File: src/rtl/stereo_mem_arbiter_pkg.sv
// Shared definitions for the stereo frame-buffer arbiter: FSM encodings, requester IDs and
// default widths.
package stereo_mem_arbiter_pkg;

  typedef enum logic [0:0] {
    ST_IDLE  = 1'b0,
    ST_BURST = 1'b1
  } arb_state_e;

  localparam logic ID_A = 1'b0;
  localparam logic ID_B = 1'b1;

  localparam int unsigned DEF_ADDR_W          = 24;
  localparam int unsigned DEF_DATA_W          = 32;
  localparam int unsigned DEF_BURST_LEN       = 8;
  localparam int unsigned DEF_MAX_OUTSTANDING = 8;
  localparam int unsigned DEF_WDOG_CYCLES     = 1024;

endpackage

File: src/rtl/arb_id_fifo.sv
// In-order FIFO of 1-bit requester IDs for outstanding reads. A push into a full FIFO is
// accepted when a pop happens in the same cycle.
module arb_id_fifo #(
  parameter int unsigned DEPTH = 8
) (
  input  logic clk,
  input  logic reset,
  input  logic push,
  input  logic pop,
  input  logic din,
  output logic dout,
  output logic full,
  output logic empty
);

  localparam int unsigned PW = (DEPTH > 1) ? $clog2(DEPTH) : 1;
  localparam logic [PW:0] FULL_CNT = (PW + 1)'(DEPTH);

  logic [DEPTH-1:0] mem_q;
  logic [PW-1:0]    wptr_q, rptr_q;
  logic [PW:0]      count_q;
  logic             do_push, do_pop;

  assign full    = (count_q == FULL_CNT);
  assign empty   = (count_q == '0);
  assign do_pop  = pop & ~empty;
  assign do_push = push & (~full | do_pop);
  assign dout    = mem_q[rptr_q];

  always_ff @(posedge clk or negedge reset) begin
    if (!reset) begin
      mem_q   <= '0;
      wptr_q  <= '0;
      rptr_q  <= '0;
      count_q <= '0;
    end else begin
      if (do_push) begin
        mem_q[wptr_q] <= din;
        wptr_q        <= wptr_q + 1'b1;
      end
      if (do_pop) begin
        rptr_q <= rptr_q + 1'b1;
      end
      unique case ({do_push, do_pop})
        2'b10:   count_q <= count_q + 1'b1;
        2'b01:   count_q <= count_q - 1'b1;
        default: count_q <= count_q;
      endcase
    end
  end

endmodule

File: src/rtl/stereo_mem_arbiter.sv
// Round-robin burst arbiter sharing one memory port between camera paths A and B, with
// in-order read-data routing. Optional stall watchdog: define ARB_WATCHDOG_EN.
module stereo_mem_arbiter
  import stereo_mem_arbiter_pkg::*;
#(
  parameter int unsigned ADDR_W          = DEF_ADDR_W,
  parameter int unsigned DATA_W          = DEF_DATA_W,
  parameter int unsigned BURST_LEN       = DEF_BURST_LEN,
  parameter int unsigned MAX_OUTSTANDING = DEF_MAX_OUTSTANDING,
  parameter int unsigned WDOG_CYCLES     = DEF_WDOG_CYCLES
) (
  input  logic              clk,
  input  logic              reset,
  input  logic              req_a,
  input  logic              req_b,
  input  logic              wr_a,
  input  logic              wr_b,
  input  logic [ADDR_W-1:0] addr_a,
  input  logic [ADDR_W-1:0] addr_b,
  input  logic [DATA_W-1:0] wdata_a,
  input  logic [DATA_W-1:0] wdata_b,
  output logic              gnt_a,
  output logic              gnt_b,
  output logic              beat_a,
  output logic              beat_b,
  output logic              rvalid_a,
  output logic              rvalid_b,
  output logic [DATA_W-1:0] rdata,
  output logic              mem_valid,
  output logic              mem_wr,
  output logic [ADDR_W-1:0] mem_addr,
  output logic [DATA_W-1:0] mem_wdata,
  input  logic              mem_ready,
  input  logic              mem_rvalid,
  input  logic [DATA_W-1:0] mem_rdata,
  output logic              err_orphan,
  output logic              err_timeout
);

  if (BURST_LEN < 1 || BURST_LEN > 255) begin : g_bad_burst
    $error("BURST_LEN must be in 1..255");
  end
  if (MAX_OUTSTANDING < 2 || (MAX_OUTSTANDING & (MAX_OUTSTANDING - 1)) != 0) begin : g_bad_depth
    $error("MAX_OUTSTANDING must be a power of 2 and at least 2");
  end
  if (WDOG_CYCLES < 1) begin : g_bad_wdog
    $error("WDOG_CYCLES must be at least 1");
  end

  localparam logic [7:0] LAST_BEAT = 8'(BURST_LEN - 1);

  arb_state_e state_q, state_d;
  logic       owner_q, owner_d;
  logic       ptr_q, ptr_d;
  logic [7:0] cnt_q, cnt_d;
  logic       err_orphan_q;

  logic              own_req, own_wr;
  logic [ADDR_W-1:0] own_addr;
  logic [DATA_W-1:0] own_wdata;
  logic              in_burst, accept, burst_end, wdog_fire;
  logic              fifo_push, fifo_pop, fifo_dout, fifo_full, fifo_empty;

  assign own_req   = (owner_q == ID_B) ? req_b   : req_a;
  assign own_wr    = (owner_q == ID_B) ? wr_b    : wr_a;
  assign own_addr  = (owner_q == ID_B) ? addr_b  : addr_a;
  assign own_wdata = (owner_q == ID_B) ? wdata_b : wdata_a;
  assign in_burst  = (state_q == ST_BURST);

  // A full ID FIFO blocks reads unless a return frees a slot in this same cycle.
  assign fifo_pop  = mem_rvalid & ~fifo_empty;
  assign mem_valid = in_burst & own_req & ~(~own_wr & fifo_full & ~fifo_pop);
  assign accept    = mem_valid & mem_ready;
  assign mem_wr    = in_burst & own_wr;
  assign mem_addr  = in_burst ? own_addr  : '0;
  assign mem_wdata = in_burst ? own_wdata : '0;

  assign gnt_a  = in_burst & (owner_q == ID_A);
  assign gnt_b  = in_burst & (owner_q == ID_B);
  assign beat_a = accept & (owner_q == ID_A);
  assign beat_b = accept & (owner_q == ID_B);

  assign fifo_push = accept & ~own_wr;
  assign rvalid_a  = fifo_pop & (fifo_dout == ID_A);
  assign rvalid_b  = fifo_pop & (fifo_dout == ID_B);
  assign rdata     = fifo_pop ? mem_rdata : '0;

  assign err_orphan = err_orphan_q;
  assign burst_end  = (accept & (cnt_q == LAST_BEAT)) | ~own_req | wdog_fire;

  arb_id_fifo #(
    .DEPTH (MAX_OUTSTANDING)
  ) u_id_fifo (
    .clk   (clk),
    .reset (reset),
    .push  (fifo_push),
    .pop   (fifo_pop),
    .din   (owner_q),
    .dout  (fifo_dout),
    .full  (fifo_full),
    .empty (fifo_empty)
  );

  always_comb begin
    state_d = state_q;
    owner_d = owner_q;
    ptr_d   = ptr_q;
    cnt_d   = cnt_q;
    unique case (state_q)
      ST_IDLE: begin
        if (req_a | req_b) begin
          state_d = ST_BURST;
          owner_d = (req_a & req_b) ? ptr_q : (req_b ? ID_B : ID_A);
          cnt_d   = '0;
        end
      end
      ST_BURST: begin
        if (accept) begin
          cnt_d = cnt_q + 1'b1;
        end
        if (burst_end) begin
          state_d = ST_IDLE;
          ptr_d   = ~owner_q;
          cnt_d   = '0;
        end
      end
      default: state_d = ST_IDLE;
    endcase
  end

  always_ff @(posedge clk or negedge reset) begin
    if (!reset) begin
      state_q      <= ST_IDLE;
      owner_q      <= ID_A;
      ptr_q        <= ID_A;
      cnt_q        <= '0;
      err_orphan_q <= 1'b0;
    end else begin
      state_q <= state_d;
      owner_q <= owner_d;
      ptr_q   <= ptr_d;
      cnt_q   <= cnt_d;
      if (mem_rvalid & fifo_empty) begin
        err_orphan_q <= 1'b1;
      end
    end
  end

`ifdef ARB_WATCHDOG_EN
  localparam int unsigned WW = $clog2(WDOG_CYCLES + 1);
  localparam logic [WW-1:0] WDOG_LAST = WW'(WDOG_CYCLES - 1);

  logic [WW-1:0] wdog_q, wdog_d;
  logic          err_timeout_q, stall;

  assign stall       = in_burst & mem_valid & ~mem_ready;
  assign wdog_fire   = stall & (wdog_q == WDOG_LAST);
  assign err_timeout = err_timeout_q;

  always_comb begin
    wdog_d = wdog_q;
    if (!in_burst || accept || wdog_fire) begin
      wdog_d = '0;
    end else if (stall) begin
      wdog_d = wdog_q + 1'b1;
    end
  end

  always_ff @(posedge clk or negedge reset) begin
    if (!reset) begin
      wdog_q        <= '0;
      err_timeout_q <= 1'b0;
    end else begin
      wdog_q <= wdog_d;
      if (wdog_fire) begin
        err_timeout_q <= 1'b1;
      end
    end
  end
`else
  assign wdog_fire   = 1'b0;
  assign err_timeout = 1'b0;
`endif

endmodule

File: config.mk
export PLATFORM = ihp-sg13g2
export DESIGN_NAME = stereo_mem_arbiter
export DESIGN_NICKNAME = d
export VERILOG_FILES = /design/src/rtl/stereo_mem_arbiter_pkg.sv /design/src/rtl/arb_id_fifo.sv /design/src/rtl/stereo_mem_arbiter.sv
export SDC_FILE = /design/constraint.sdc
export NUM_CORES = 1
export LEC_CHECK = 0
export ABC_AREA = 1
export BUFFER_PORTS_ARGS = -buffer_cell sg13g2_buf_4
export CORE_ASPECT_RATIO = 0.6
export CORE_UTILIZATION = 45
export CTS_CLUSTER_SIZE = 4
export DETAILED_ROUTE_END_ITERATION = 16
export GPL_TIMING_DRIVEN = 0
export PLACE_DENSITY = 0.95
export SLEW_MARGIN = 15
export SYNTH_ARGS = -nofsm -noshare
export SYNTH_HDL_FRONTEND = slang
export SYNTH_SLANG_ARGS = --single-unit
export TNS_END_PERCENT = 30
File: constraint.sdc
create_clock -name clk -period 2.6 [get_ports clk]
set_input_delay 0.26 -clock clk [delete_from_list [all_inputs] [get_ports clk]]
set_output_delay 0.26 -clock clk [all_outputs]
set_load 0.02 [all_outputs]
File: ihp-sg13g2_excerpts/config.mk
# From ihp-sg13g2/config.mk (excerpt)
# The design's config.mk overrides what is set with ?=.
export DONT_USE_CELLS += \
sg13g2_lgcp_1 \
sg13g2_sighold \
sg13g2_slgcp_1 \
sg13g2_dfrbp_2
export MIN_ROUTING_LAYER    ?= Metal2
export MAX_ROUTING_LAYER    ?= Metal5
File: ihp-sg13g2_excerpts/tech.lef
# From ihp-sg13g2/lef/sg13g2_tech.lef (excerpt)
LAYER Metal1
  TYPE ROUTING ;
  DIRECTION HORIZONTAL ;
  PITCH 0.42 ;
  WIDTH 0.16 ;
END Metal1
LAYER Metal2
  TYPE ROUTING ;
  DIRECTION VERTICAL ;
  PITCH 0.48 ;
  WIDTH 0.20 ;
END Metal2
LAYER Metal3
  TYPE ROUTING ;
  DIRECTION HORIZONTAL ;
  PITCH 0.42 ;
  WIDTH 0.20 ;
END Metal3
LAYER Metal4
  TYPE ROUTING ;
  DIRECTION VERTICAL ;
  PITCH 0.48 ;
  WIDTH 0.20 ;
END Metal4
LAYER Metal5
  TYPE ROUTING ;
  DIRECTION HORIZONTAL ;
  PITCH 0.42 ;
  WIDTH 0.20 ;
END Metal5
# From ihp-sg13g2/lef/sg13g2_stdcell.lef (excerpt)
SITE CoreSite
  CLASS CORE ;
  SIZE 0.48 BY 3.78 ;
END CoreSite
File: ihp-sg13g2_excerpts/setRC.tcl
# From ihp-sg13g2/setRC.tcl (excerpt)
# kohm/um and pF/um, for estimates until the routed wires are extracted.
set_layer_rc -layer Metal2 -resistance 2.53519E-03 -capacitance 1.69121E-04
set_layer_rc -layer Metal3 -resistance 1.54329E-03 -capacitance 1.82832E-04
set_layer_rc -layer Metal4 -resistance 6.31424E-04 -capacitance 1.66454E-04
set_layer_rc -layer Metal5 -resistance 6.84051E-04 -capacitance 8.57431E-05
set_wire_rc -signal -resistance 2.07259E-03 -capacitance 1.73072E-04
set_wire_rc -clock -resistance 2.48603E-03 -capacitance 1.44812E-04
File: ihp-sg13g2_excerpts/cells.lib
/* Parts of the Liberty data used for synthesis and timing (excerpt, values as in the source). It
   holds, for a selection of cell families, the type with the most instances after synthesis of the
   first run. It also covers part of the worst setup path after layout of the first run. Some of
   that path's arcs have their delay table, with only the index points near the path's slews and
   loads. Of an arc's conditions, only those that set its delay on the path are kept. The other
   tables are samples, cut to their first index points. Other cells, attributes and tables are
   omitted. */
/* ihp-sg13g2/lib/sg13g2_stdcell_typ_1p20V_25C.lib */
library (sg13g2_stdcell_typ_1p20V_25C) {
  delay_model : table_lookup;
  capacitive_load_unit (1,pf);
  leakage_power_unit : "1pW";
  time_unit : "1ns";
  voltage_unit : "1V";
  nom_temperature : 25;
  nom_voltage : 1.2;
  operating_conditions (sg13g2_stdcell_typ_1p20V_25C) {
    process : 1;
    temperature : 25;
    voltage : 1.2;
  }
  power_lut_template (POWER_7x7ds1) {
    variable_1 : input_transition_time;
    variable_2 : total_output_net_capacitance;
  }
  lu_table_template (TIMING_DELAY_7x7ds1) {
    variable_1 : input_net_transition;
    variable_2 : total_output_net_capacitance;
  }
  cell (sg13g2_buf_1) {
    area : 7.2576;
    pin (X) {
      direction : "output";
      function : "A";
      timing () {
        related_pin : "A";
        timing_sense : positive_unate;
        timing_type : combinational;
        cell_rise (TIMING_DELAY_7x7ds1) {
          index_1 ("0.0186, 0.0966, 0.174, 0.3294");
          index_2 ("0.001, 0.0234, 0.039, 0.0648, 0.108");
          values ( \
            "0.0497009, 0.115315, 0.158891, 0.230819, 0.350969", \
            "0.0829743, 0.149228, 0.192875, 0.26469, 0.385024", \
            "0.103788, 0.170779, 0.214343, 0.286279, 0.406452", \
            "0.132908, 0.202704, 0.246186, 0.317797, 0.437829" \
          );
        }
      }
    }
    pin (A) {
      direction : "input";
      capacitance : 0.00226339;
    }
  }
  cell (sg13g2_buf_4) {
    area : 14.5152;
    pin (X) {
      direction : "output";
      function : "A";
      timing () {
        related_pin : "A";
        timing_sense : positive_unate;
        timing_type : combinational;
        cell_rise (TIMING_DELAY_7x7ds1) {
          index_1 ("0.0966, 0.174");
          index_2 ("0.001, 0.0936");
          values ( \
            "0.112562, 0.189354", \
            "0.142069, 0.221334" \
          );
        }
      }
    }
    pin (A) {
      direction : "input";
      capacitance : 0.00370215;
    }
  }
  cell (sg13g2_dfrbpq_1) {
    area : 48.9888;
    pin (Q) {
      direction : "output";
      function : "IQ";
      timing () {
        related_pin : "CLK";
        timing_sense : non_unate;
        timing_type : rising_edge;
        cell_rise (TIMING_DELAY_7x7ds1) {
          index_1 ("0.0186, 0.0966");
          index_2 ("0.001, 0.0234");
          values ( \
            "0.156312, 0.221556", \
            "0.193883, 0.259702" \
          );
        }
      }
    }
    pin (CLK) {
      direction : "input";
      capacitance : 0.00276968;
    }
    pin (D) {
      direction : "input";
      capacitance : 0.00141962;
    }
    pin (RESET_B) {
      direction : "input";
      capacitance : 0.00508666;
    }
    ff (IQ,IQN) {
      clear : "RESET_B'";
      clocked_on : "CLK";
      next_state : "D";
    }
  }
  cell (sg13g2_inv_1) {
    area : 5.4432;
    cell_leakage_power : 63.0032;
    pin (Y) {
      direction : "output";
      function : "!(A)";
      timing () {
        related_pin : "A";
        timing_sense : negative_unate;
        timing_type : combinational;
        cell_fall (TIMING_DELAY_7x7ds1) {
          index_1 ("0.0186, 0.0966");
          index_2 ("0.0234, 0.039");
          values ( \
            "0.0721482, 0.106608", \
            "0.11785, 0.155482" \
          );
        }
      }
    }
    pin (A) {
      direction : "input";
      capacitance : 0.00286745;
    }
  }
  cell (sg13g2_nand2_1) {
    area : 7.2576;
    cell_leakage_power : 81.2456;
    pin (Y) {
      direction : "output";
      function : "!(A*B)";
      timing () {
        related_pin : "A";
        timing_sense : negative_unate;
        timing_type : combinational;
        cell_fall (TIMING_DELAY_7x7ds1) {
          index_1 ("0.174, 0.3294");
          index_2 ("0.001, 0.0234");
          values ( \
            "0.0657727, 0.201198", \
            "0.083334, 0.257155" \
          );
        }
      }
    }
    pin (A) {
      direction : "input";
      capacitance : 0.00288593;
    }
    pin (B) {
      direction : "input";
      capacitance : 0.00297812;
    }
  }
  cell (sg13g2_nor2_1) {
    area : 7.2576;
    pin (Y) {
      direction : "output";
      function : "!(A+B)";
      timing () {
        related_pin : "B";
        timing_sense : negative_unate;
        timing_type : combinational;
        cell_rise (TIMING_DELAY_7x7ds1) {
          index_1 ("0.0966, 0.174, 0.3294");
          index_2 ("0.001, 0.0234, 0.039");
          values ( \
            "0.0583183, 0.203188, 0.293381", \
            "0.0706742, 0.236449, 0.327929", \
            "0.0875366, 0.294866, 0.395804" \
          );
        }
      }
    }
    pin (A) {
      direction : "input";
      capacitance : 0.00304068;
    }
    pin (B) {
      direction : "input";
      capacitance : 0.00291906;
    }
  }
  cell (sg13g2_nor2b_1) {
    area : 9.072;
    cell_leakage_power : 130.258;
    pin (Y) {
      direction : "output";
      function : "!(A+!B_N)";
    }
    pin (A) {
      direction : "input";
      capacitance : 0.00292348;
    }
    pin (B_N) {
      direction : "input";
      capacitance : 0.00226593;
    }
  }
  cell (sg13g2_o21ai_1) {
    area : 9.072;
    cell_leakage_power : 126.64;
    pin (Y) {
      direction : "output";
      function : "!((A1+A2)*B1)";
      timing () {
        related_pin : "B1";
        timing_sense : negative_unate;
        timing_type : combinational;
        when : "(!A1 * A2)";
        cell_rise (TIMING_DELAY_7x7ds1) {
          index_1 ("0.0186, 0.0966");
          index_2 ("0.001, 0.0234, 0.039");
          values ( \
            "0.0262113, 0.103863, 0.156151", \
            "0.049992, 0.147256, 0.200681" \
          );
        }
      }
      internal_power () {
        related_pin : "B1";
        rise_power (POWER_7x7ds1) {
          index_1 ("0.0186, 0.0966");
          index_2 ("0.001, 0.0234, 0.039");
          values ( \
            "0.00172614, 0.00224959, 0.00224182", \
            "0.00156982, 0.00200902, 0.00204874" \
          );
        }
      }
    }
    pin (A1) {
      direction : "input";
      capacitance : 0.00337155;
    }
    pin (A2) {
      direction : "input";
      capacitance : 0.0033406;
    }
    pin (B1) {
      direction : "input";
      capacitance : 0.00320963;
    }
  }
}
; ---- The excerpt's cells in the synthesized netlist of the first run
[synth_cells_by_type]
columns = cell_type, count, total_area_um2
row1 = nand2_1, 93, 675.0
row2 = o21ai_1, 78, 707.6
row3 = inv_1, 78, 424.6
row4 = nor2b_1, 36, 326.6
row5 = dfrbpq_1, 30, 1469.7
row6 = nor2_1, 18, 130.6
row7 = buf_1, 16, 116.1
row8 = types not in the excerpt (20), 64, 749.3
row9 = all cells, 413, 4599.4

; ---- Worst setup path after layout of the first run, arc by arc
; Loads are pin plus wire capacitance. Wire resistance can move a delay away from a plain table lookup.
[layout_launch]
path_type = reg2out
launch_clk_at_ns = 0.2129
[layout_path_arcs]
columns = cell_type, pins, edges, wire_delay_in_ns, in_slew_ns, load_cap_pF, arc_delay_ns
row1 = dfrbpq_1, CLK -> Q, rise -> rise, 0.0000, 0.0363, 0.0168, 0.2107
row2 = inv_1, A -> Y, rise -> fall, 0.0001, 0.0760, 0.0341, 0.1308
row3 = nor2_1, B -> Y, fall -> rise, 0.0002, 0.1144, 0.0142, 0.1495
row4 = buf_1, A -> X, rise -> rise, 0.0002, 0.1425, 0.0134, 0.1321
row5 = buf_1, A -> X, rise -> rise, 0.0002, 0.0650, 0.0402, 0.1822
row6 = buf_1, A -> X, rise -> rise, 0.0003, 0.1689, 0.0194, 0.1574
row7 = buf_1, A -> X, rise -> rise, 0.0001, 0.0885, 0.0507, 0.2215
row8 = nand2_1, A -> Y, rise -> fall, 0.0007, 0.2109, 0.0043, 0.0913
row9 = o21ai_1, B1 -> Y, fall -> rise, 0.0000, 0.0673, 0.0056, 0.0596
row10 = buf_4, A -> X, rise -> rise, 0.0000, 0.1083, 0.0233, 0.1355
[layout_capture]
arrival_time_ns = 1.6858
required_time_ns = 2.3400
path_slack_ns = 0.6542

==> out/qor.yml, run 1 <==
power:
  p_per_area_nw_per_um2: 383
  irDropWorstVdd_uv: 6180
  leakagePower_nw: 180
clock_network:
  h-tree-depth: 3
  cts_buffer_depth: 2
  cts_tree: "built"
  cts-resized-gates: 0
  clk_latency_ps: 220
  cts.clk_slew.worst_paths_ps: 40
  postCtsSetupBuffers: 0
  clock-sinks: 30
  postCtsHoldBufs: 0
  cts_buffers: 9
  cts-root-buf: "buf_4"
routing:
  initialDrtViolationCount: 180
  vias: 3691
  first_pass_iters: 4
  drc: 0
  routedWlPerCell_um: 26.9
  wirelength_um: 18600
  via_per_inst: 5.33
  drtAntennaViolNets: 0
die:
  fp-row-count: 20
  fp.dieH_um: 113
  nWellTaps: 0
  core_area_um2: 9830
  dieArea_um2: 18800
  start_util_pct: 46.8
  io_pins: 250
  die_x_um: 166
worst_setup_path:
  crit_chain: "inv_1 > nor2_1 > buf_1 > buf_1 > buf_1 > buf_1 > nand2_1 > o21ai_1 > buf_4"
  critPathMaxStageDelay_ps: 220
  crit_buf_inv: 6
  cp_common_cell: "buf_1"
  reg2reg_slack_ps: 680
  arrival_ps: 1690
  critPathSlowestCell: "buf_1"
  required_ps: 2340
  critPathMaxFanout: 8
  critPathKind: "reg2out"
  cp_top_family: "buffers and inverters"
  startpoint_type: "flip-flop"
  cp-end-kind: "output port"
logic_synthesis:
  avgSynthCellArea_um2: 11.1
  ys_seq_area_share_pct: 32.0
  yosys_warnings: 1
  yosysUniqueCellTypes: 27
  syn_area_um2: 4600
  syn-num-nets: 565
  ys_ff_latch: 30
  synthCells: 413
status:
  status: "completed"
grt:
  grt_max_degree: 9
  grt_overflow: 0
  antenna_found_initial: 0
  grt_usage_pct: 13.1
  grt_first_pass_wirelength_um: 27000
  grt_pass1_vias: 3591
final_layout:
  regArea_um2: 1470
  multiInputGateArea_um2: 2480
  most-common-layout-cells: "buf_4 (257), nand2_1 (93), inv_1 (80), o21ai_1 (78), buf_1 (37)"
  diodes: 0
  syn2layout_area_growth_pct: 84.7
  n_fill_cell: 386
  finalNetCount: 845
  final_common_cell: "buf_4"
  layout-drive-gt1-share_pct: 38.4
placed_design:
  routabilityCongestion: 0.589
  place_hpwl_um: 16400
  io_buffers: 248
timing:
  setup_viol: 0
  fin_tns_setup_ps: 0
  grt_setup_unrepaired: "no"
  period_needed_ps: 1950
  relSlewSlack_pct: 83.8
  hold_violations: 0
  clock_skew_ps: 6.67
  tightest_slew_ps: 405
  max_freq_mhz: 514
  drv_fanout: 0
  drv_slew: 0
  min_period_over_period_pct: 74.8
  whs_ps: 236
min_path:
  hold_path.class: "in2async"
flow_run:
  maxCapViolCount: 0
## cell usage after synthesis
cell	number	area (µm²)
nor2b_2	1	12.7
nor2_1	18	131
a21o_1	1	12.7
a21oi_1	3	27.2
xor2_1	2	29.0
nand2b_1	4	36.3
nand3_1	23	209
inv_8	1	18.1
nand2_2	1	10.9
nor3_2	1	16.3
a221oi_1	1	14.5
inv_1	78	425
nand4_1	2	21.8
dfrbpq_1	30	1470
nor2b_1	36	327
xnor2_1	13	189
o21ai_1	78	708
tielo	1	7.26
buf_8	3	70.8
buf_2	1	9.07
nor2_2	1	10.9
buf_1	16	116
nand2_1	93	675
a22oi_1	2	21.7
and2_1	1	9.07
and3_1	1	12.7
nor4_1	1	10.9
## kinds of logic after synthesis
logic type,synth area share (%)
xor+xnor,4.73
flops,32.0
compound gates,17.0
simple gates,32.2
other cells,0.158
buf+inv,13.9
## through the flow
step | total power, W | std cells | setup WS [ps] | cell area, µm² | utilization (%)
3_5_place_dp | 0.00299 | 682 | 793 | 8350 | 84.9
6_report | 0.00325 | 693 | 654 | 8490 | 86.4
2_1_floorplan | 0.00195 | 413 | 1240 | 4600 | -
3_3_place_gp | 0.00286 | 661 | 1140 | 8200 | 83.4
4_1_cts | 0.00325 | 693 | 646 | 8490 | 86.4
5_1_grt | 0.00343 | 693 | 478 | 8490 | 86.4
## area by class of cell
class,instances,area share (%)
Buffer,20,2.31
Clock buffer,9,1.54
Clock inverter,2,0.128
Inverter,79,5.21
Multi-Input combinational cell,283,29.2
Sequential cell,30,17.3
Tie cell,1,0.0855
Timing Repair Buffer,269,44.2
## layer usage
layer	wire length, µm	global-route usage, %
Metal5	40	0
Metal4	1010	0.175
Metal3	6880	18.1
Metal2	10700	36.4
## path summary, 6_finish.rpt
path,from,end,cells after the start
worst min register to register,err_orphan,err_orphan,1
worst max-delay path,in_burst,mem_addr[22],9
worst min-delay path,reset,u_id_fifo.rptr_q[2],1
worst max register to register,owner_q,u_id_fifo.mem_q[4],10
min in group clk,req_b,owner_q,3
max in group asynchronous,reset,u_id_fifo.mem_q[5],3
## worst register-to-register path, stage by stage, from the launching register on
cell      delay [ps]
dfrbpq_1         180
buf_8             90
inv_8             30
buf_8             60
buf_1            190
nor2_2            90
nor3_2           110
nand4_1          370
nor2_1           290
nand3_1          210
o21ai_1          160
## registers in the layout, summed over array words and instances (netlist names)
signal,cells
u_id_fifo.mem_q,8
err_orphan,1
u_id_fifo.wptr_q,3
cnt_q,8
in_burst,1
u_id_fifo.count_q,4
u_id_fifo.rptr_q,3
ptr_q,1
owner_q,1
## where the power goes
| part | switching, W | internal, W | total, W |
|---|---|---|---|
| Clock | 0.000115 | 0.000129 | 0.000243 |
| Combinational | 0.00114 | 0.000925 | 0.00206 |
| Sequential | 0.0000935 | 0.000854 | 0.000948 |
| Total | 0.00134 | 0.00191 | 0.00325 |
Power figures use the tool's default switching activity.
==> run 2, diff against run 1 <==
--- a/config.mk
+++ b/config.mk
@@ -8,11 +8,11 @@
 export ABC_AREA = 1
 export BUFFER_PORTS_ARGS = -buffer_cell sg13g2_buf_4
 export CORE_ASPECT_RATIO = 0.6
-export CORE_UTILIZATION = 45
+export CORE_UTILIZATION = 41
 export CTS_CLUSTER_SIZE = 4
 export DETAILED_ROUTE_END_ITERATION = 16
 export GPL_TIMING_DRIVEN = 0
-export PLACE_DENSITY = 0.95
+export PLACE_DENSITY = 0.9
 export SLEW_MARGIN = 15
 export SYNTH_ARGS = -nofsm -noshare
 export SYNTH_HDL_FRONTEND = slang
==> constraint.sdc (replaced) <==
create_clock -name clk -period 2 [get_ports clk]
set_input_delay 0.2 -clock clk [delete_from_list [all_inputs] [get_ports clk]]
set_output_delay 0.2 -clock clk [all_outputs]
set_load 0.02 [all_outputs]
==> run 2 against run 1 <==
Compared with the run above:
- core utilization down 7.8 points
- clock skew is essentially flat
- non-clock buffer count is 1 higher
- register-to-register slack worse by 500 ps
- sequential cell count unchanged
- final cell count increased by 0.14%
- design area increased by 0.11%
- critical path type unchanged
- largest cell class unchanged
- highest routed layer is now Metal4
==> out/qor.yml, run 2 (synthesis results as in run 1) <==
clock_network:
  cts_tree: "built"
  clk_latency_ps: 210  # about the same
  clock-sinks: 30  # unchanged
  h-tree-depth: 3  # unchanged
  cts.clk_slew.worst_paths_ps: 40  # about the same
  cts_buffer_depth: 2  # unchanged
  cts_buffers: 9  # unchanged
  cts-root-buf: "buf_4"
routing:
  wirelength_um: 19300  # +3.8%
  wl_metal4_um: 1030  # +1.4%
  drc: 0  # unchanged
  drtAntennaViolNets: 0  # unchanged
  via_per_inst: 5.32  # -0.12%
  initialDrtViolationCount: 161  # -11%
  first_pass_iters: 4  # unchanged
  metal2_length_um: 11500  # +8.1%
  routedWlPerCell_um: 27.8  # +3.6%
  vias: 3692  # +0.027%
  wl_metal3_um: 6750  # -2.0%
worst_setup_path:
  required_ps: 1800  # -540 ps
  ff2ff_path_depth: 15  # +5
  critPathMaxStageDelay_ps: 210  # about the same
  reg2reg_slack_ps: 180  # -500 ps
  r2r_start: "owner_q"
  critPathKind: "reg2out"
  critPathSlowestCell: "dfrbpq_1"
  critPathMaxFanout: 8  # unchanged
  crit_chain: "inv_1 > nor2_1 > buf_1 > buf_2 > buf_1 > buf_1 > nand2_1 > o21ai_1 > buf_4"
  timing.rr.end: "cnt_q[5]"
  cp_common_cell: "buf_1"
  critical_path.startpoint: "in_burst"
  cp-end-kind: "output port"
  crit_path_end: "mem_addr[21]"
  arrival_ps: 1640  # -50 ps
  startpoint_type: "flip-flop"
final_layout:
  finalNetCount: 846  # +0.12%
  finish.instance_area_um2: 8500  # +0.11%
  syn2layout_area_growth_pct: 84.9
  layout-drive-gt1-share_pct: 38.5  # +0.089 points
  most-common-layout-cells: "buf_4 (257), nand2_1 (93), inv_1 (80), o21ai_1 (78), buf_1 (37)"
  top_regs: "cnt_q x8, u_id_fifo.mem_q x8, u_id_fifo.count_q x4"
  diodes: 0  # unchanged
  final_common_cell: "buf_4"
grt:
  grt_pass1_vias: 3600  # +0.25%
  grt_max_degree: 9  # unchanged
  antenna_found_initial: 0  # unchanged
  grt_usage_pct: 12.7  # -0.41 points
  grt_first_pass_wirelength_um: 28100  # +4.2%
  grt_overflow: 0  # unchanged
die:
  fp-row-count: 21  # +5.0%
  core_area_um2: 10800  # +10%
  nWellTaps: 0  # unchanged
  start_util_pct: 42.5  # -4.3 points
  die_x_um: 172  # +3.8%
  dieArea_um2: 20100  # +7.2%
  fp.dieH_um: 117  # +3.3%
  io_pins: 250  # unchanged
placed_design:
  io_buffers: 248  # unchanged
  routabilityCongestion: 0.581  # -1.5%
  placed_area_um2: 8360  # about the same
  place_hpwl_um: 17600  # +7.6%
timing:
  hold_violations: 0  # unchanged
  clock_skew_ps: 6.58  # -0.0849 ps
  fin_tns_setup_ps: 0  # unchanged
  drv_fanout: 0  # unchanged
  relSlewSlack_pct: 85.5  # +1.6 points
  drv_slew: 0  # unchanged
  max_freq_mhz: 543
  tightest_slew_ps: 364  # -41.2 ps
  grt_setup_unrepaired: "no"
  period_needed_ps: 1840
  min_period_over_period_pct: 92.1
  setup_viol: 0  # unchanged
flow_run:
  maxCapViolCount: 0  # unchanged
power:
  p_per_area_nw_per_um2: 499  # +30%
  leakagePower_nw: 229  # +27%
  irDropWorstVdd_uv: 6670  # +8.1%
status:
  status: "completed"
min_path:
  hold_path.class: "in2reg"
run 2: changes by cell type in the layout (fill, tap and decap cells not counted):
cell | previous run | this run
buf_2 | 1 | 2
run 2: worst min path at each step:
| stage | start | endpoint | slack (ps) | cells after the start |
|---|---|---|---|---|
| 2_1_floorplan | u_id_fifo.mem_q[4] | u_id_fifo.mem_q[4] | 270 | 2 |
| 3_3_place_gp | err_orphan | err_orphan | 280 | 1 |
| 3_5_place_dp | err_orphan | err_orphan | 280 | 1 |
| 4_1_cts | req_b | owner_q | 170 | 3 |
| 5_1_grt | req_b | owner_q | 170 | 3 |
| 6_report | req_b | owner_q | 180 | 3 |
run 2: critical path, delay by kind of cell, from the launching register on:
| kind | cells | cell delay (ps) |
|---|---|---|
| compound gates | 1 | 90 |
| flops | 1 | 210 |
| buf+inv | 6 | 930 |
| simple gates | 2 | 210 |
run 2: layout make-up:
class | count | area, µm²
repair buffers | 270 | 3760
multi-input cells | 283 | 2480
fillers | 501 | 2320
flip-flops and latches | 30 | 1470
inverters | 79 | 443
plain buffers | 20 | 196
clock buffers | 9 | 131
clock inverters | 2 | 10.9
tie cells | 1 | 7.26
run 2: through the flow:
step	hold WS (ps)	utilization [%]	total power (W)	setup slack, ps	instances
floorplan	266	-	0.00253	638	413
CTS	172	78.6	0.00424	113	694
global placement	275	75.8	0.00373	552	661
finish	180	78.6	0.00424	158	694
detailed placement	283	77.2	0.00392	187	683
global route	171	78.6	0.00447	2.57	694
run 2: power breakdown:
group / internal [W] / total [W] / switching (W)
clock network: 0.000167 / 0.000311 / 0.000144
registers: 0.00111 / 0.00123 / 0.000117
logic: 0.00121 / 0.00270 / 0.00149
total: 0.00248 / 0.00424 / 0.00176
run 2: per-layer routing:
layer	share of wire, %	global-route usage (%)	up-vias
Metal4	5.3	0.312	0
Metal1	-	-	1864
Metal2	60	35.8	1657
Metal5	0	0	-
Metal3	35	16.7	171
run 2: what timing repair did:
action | in CTS | in global routing
setup buffers | 0 | 0
endpoints found under the setup margin | 0 | 11
hold buffers | 0 | 0
gates resized for setup | 0 | 1
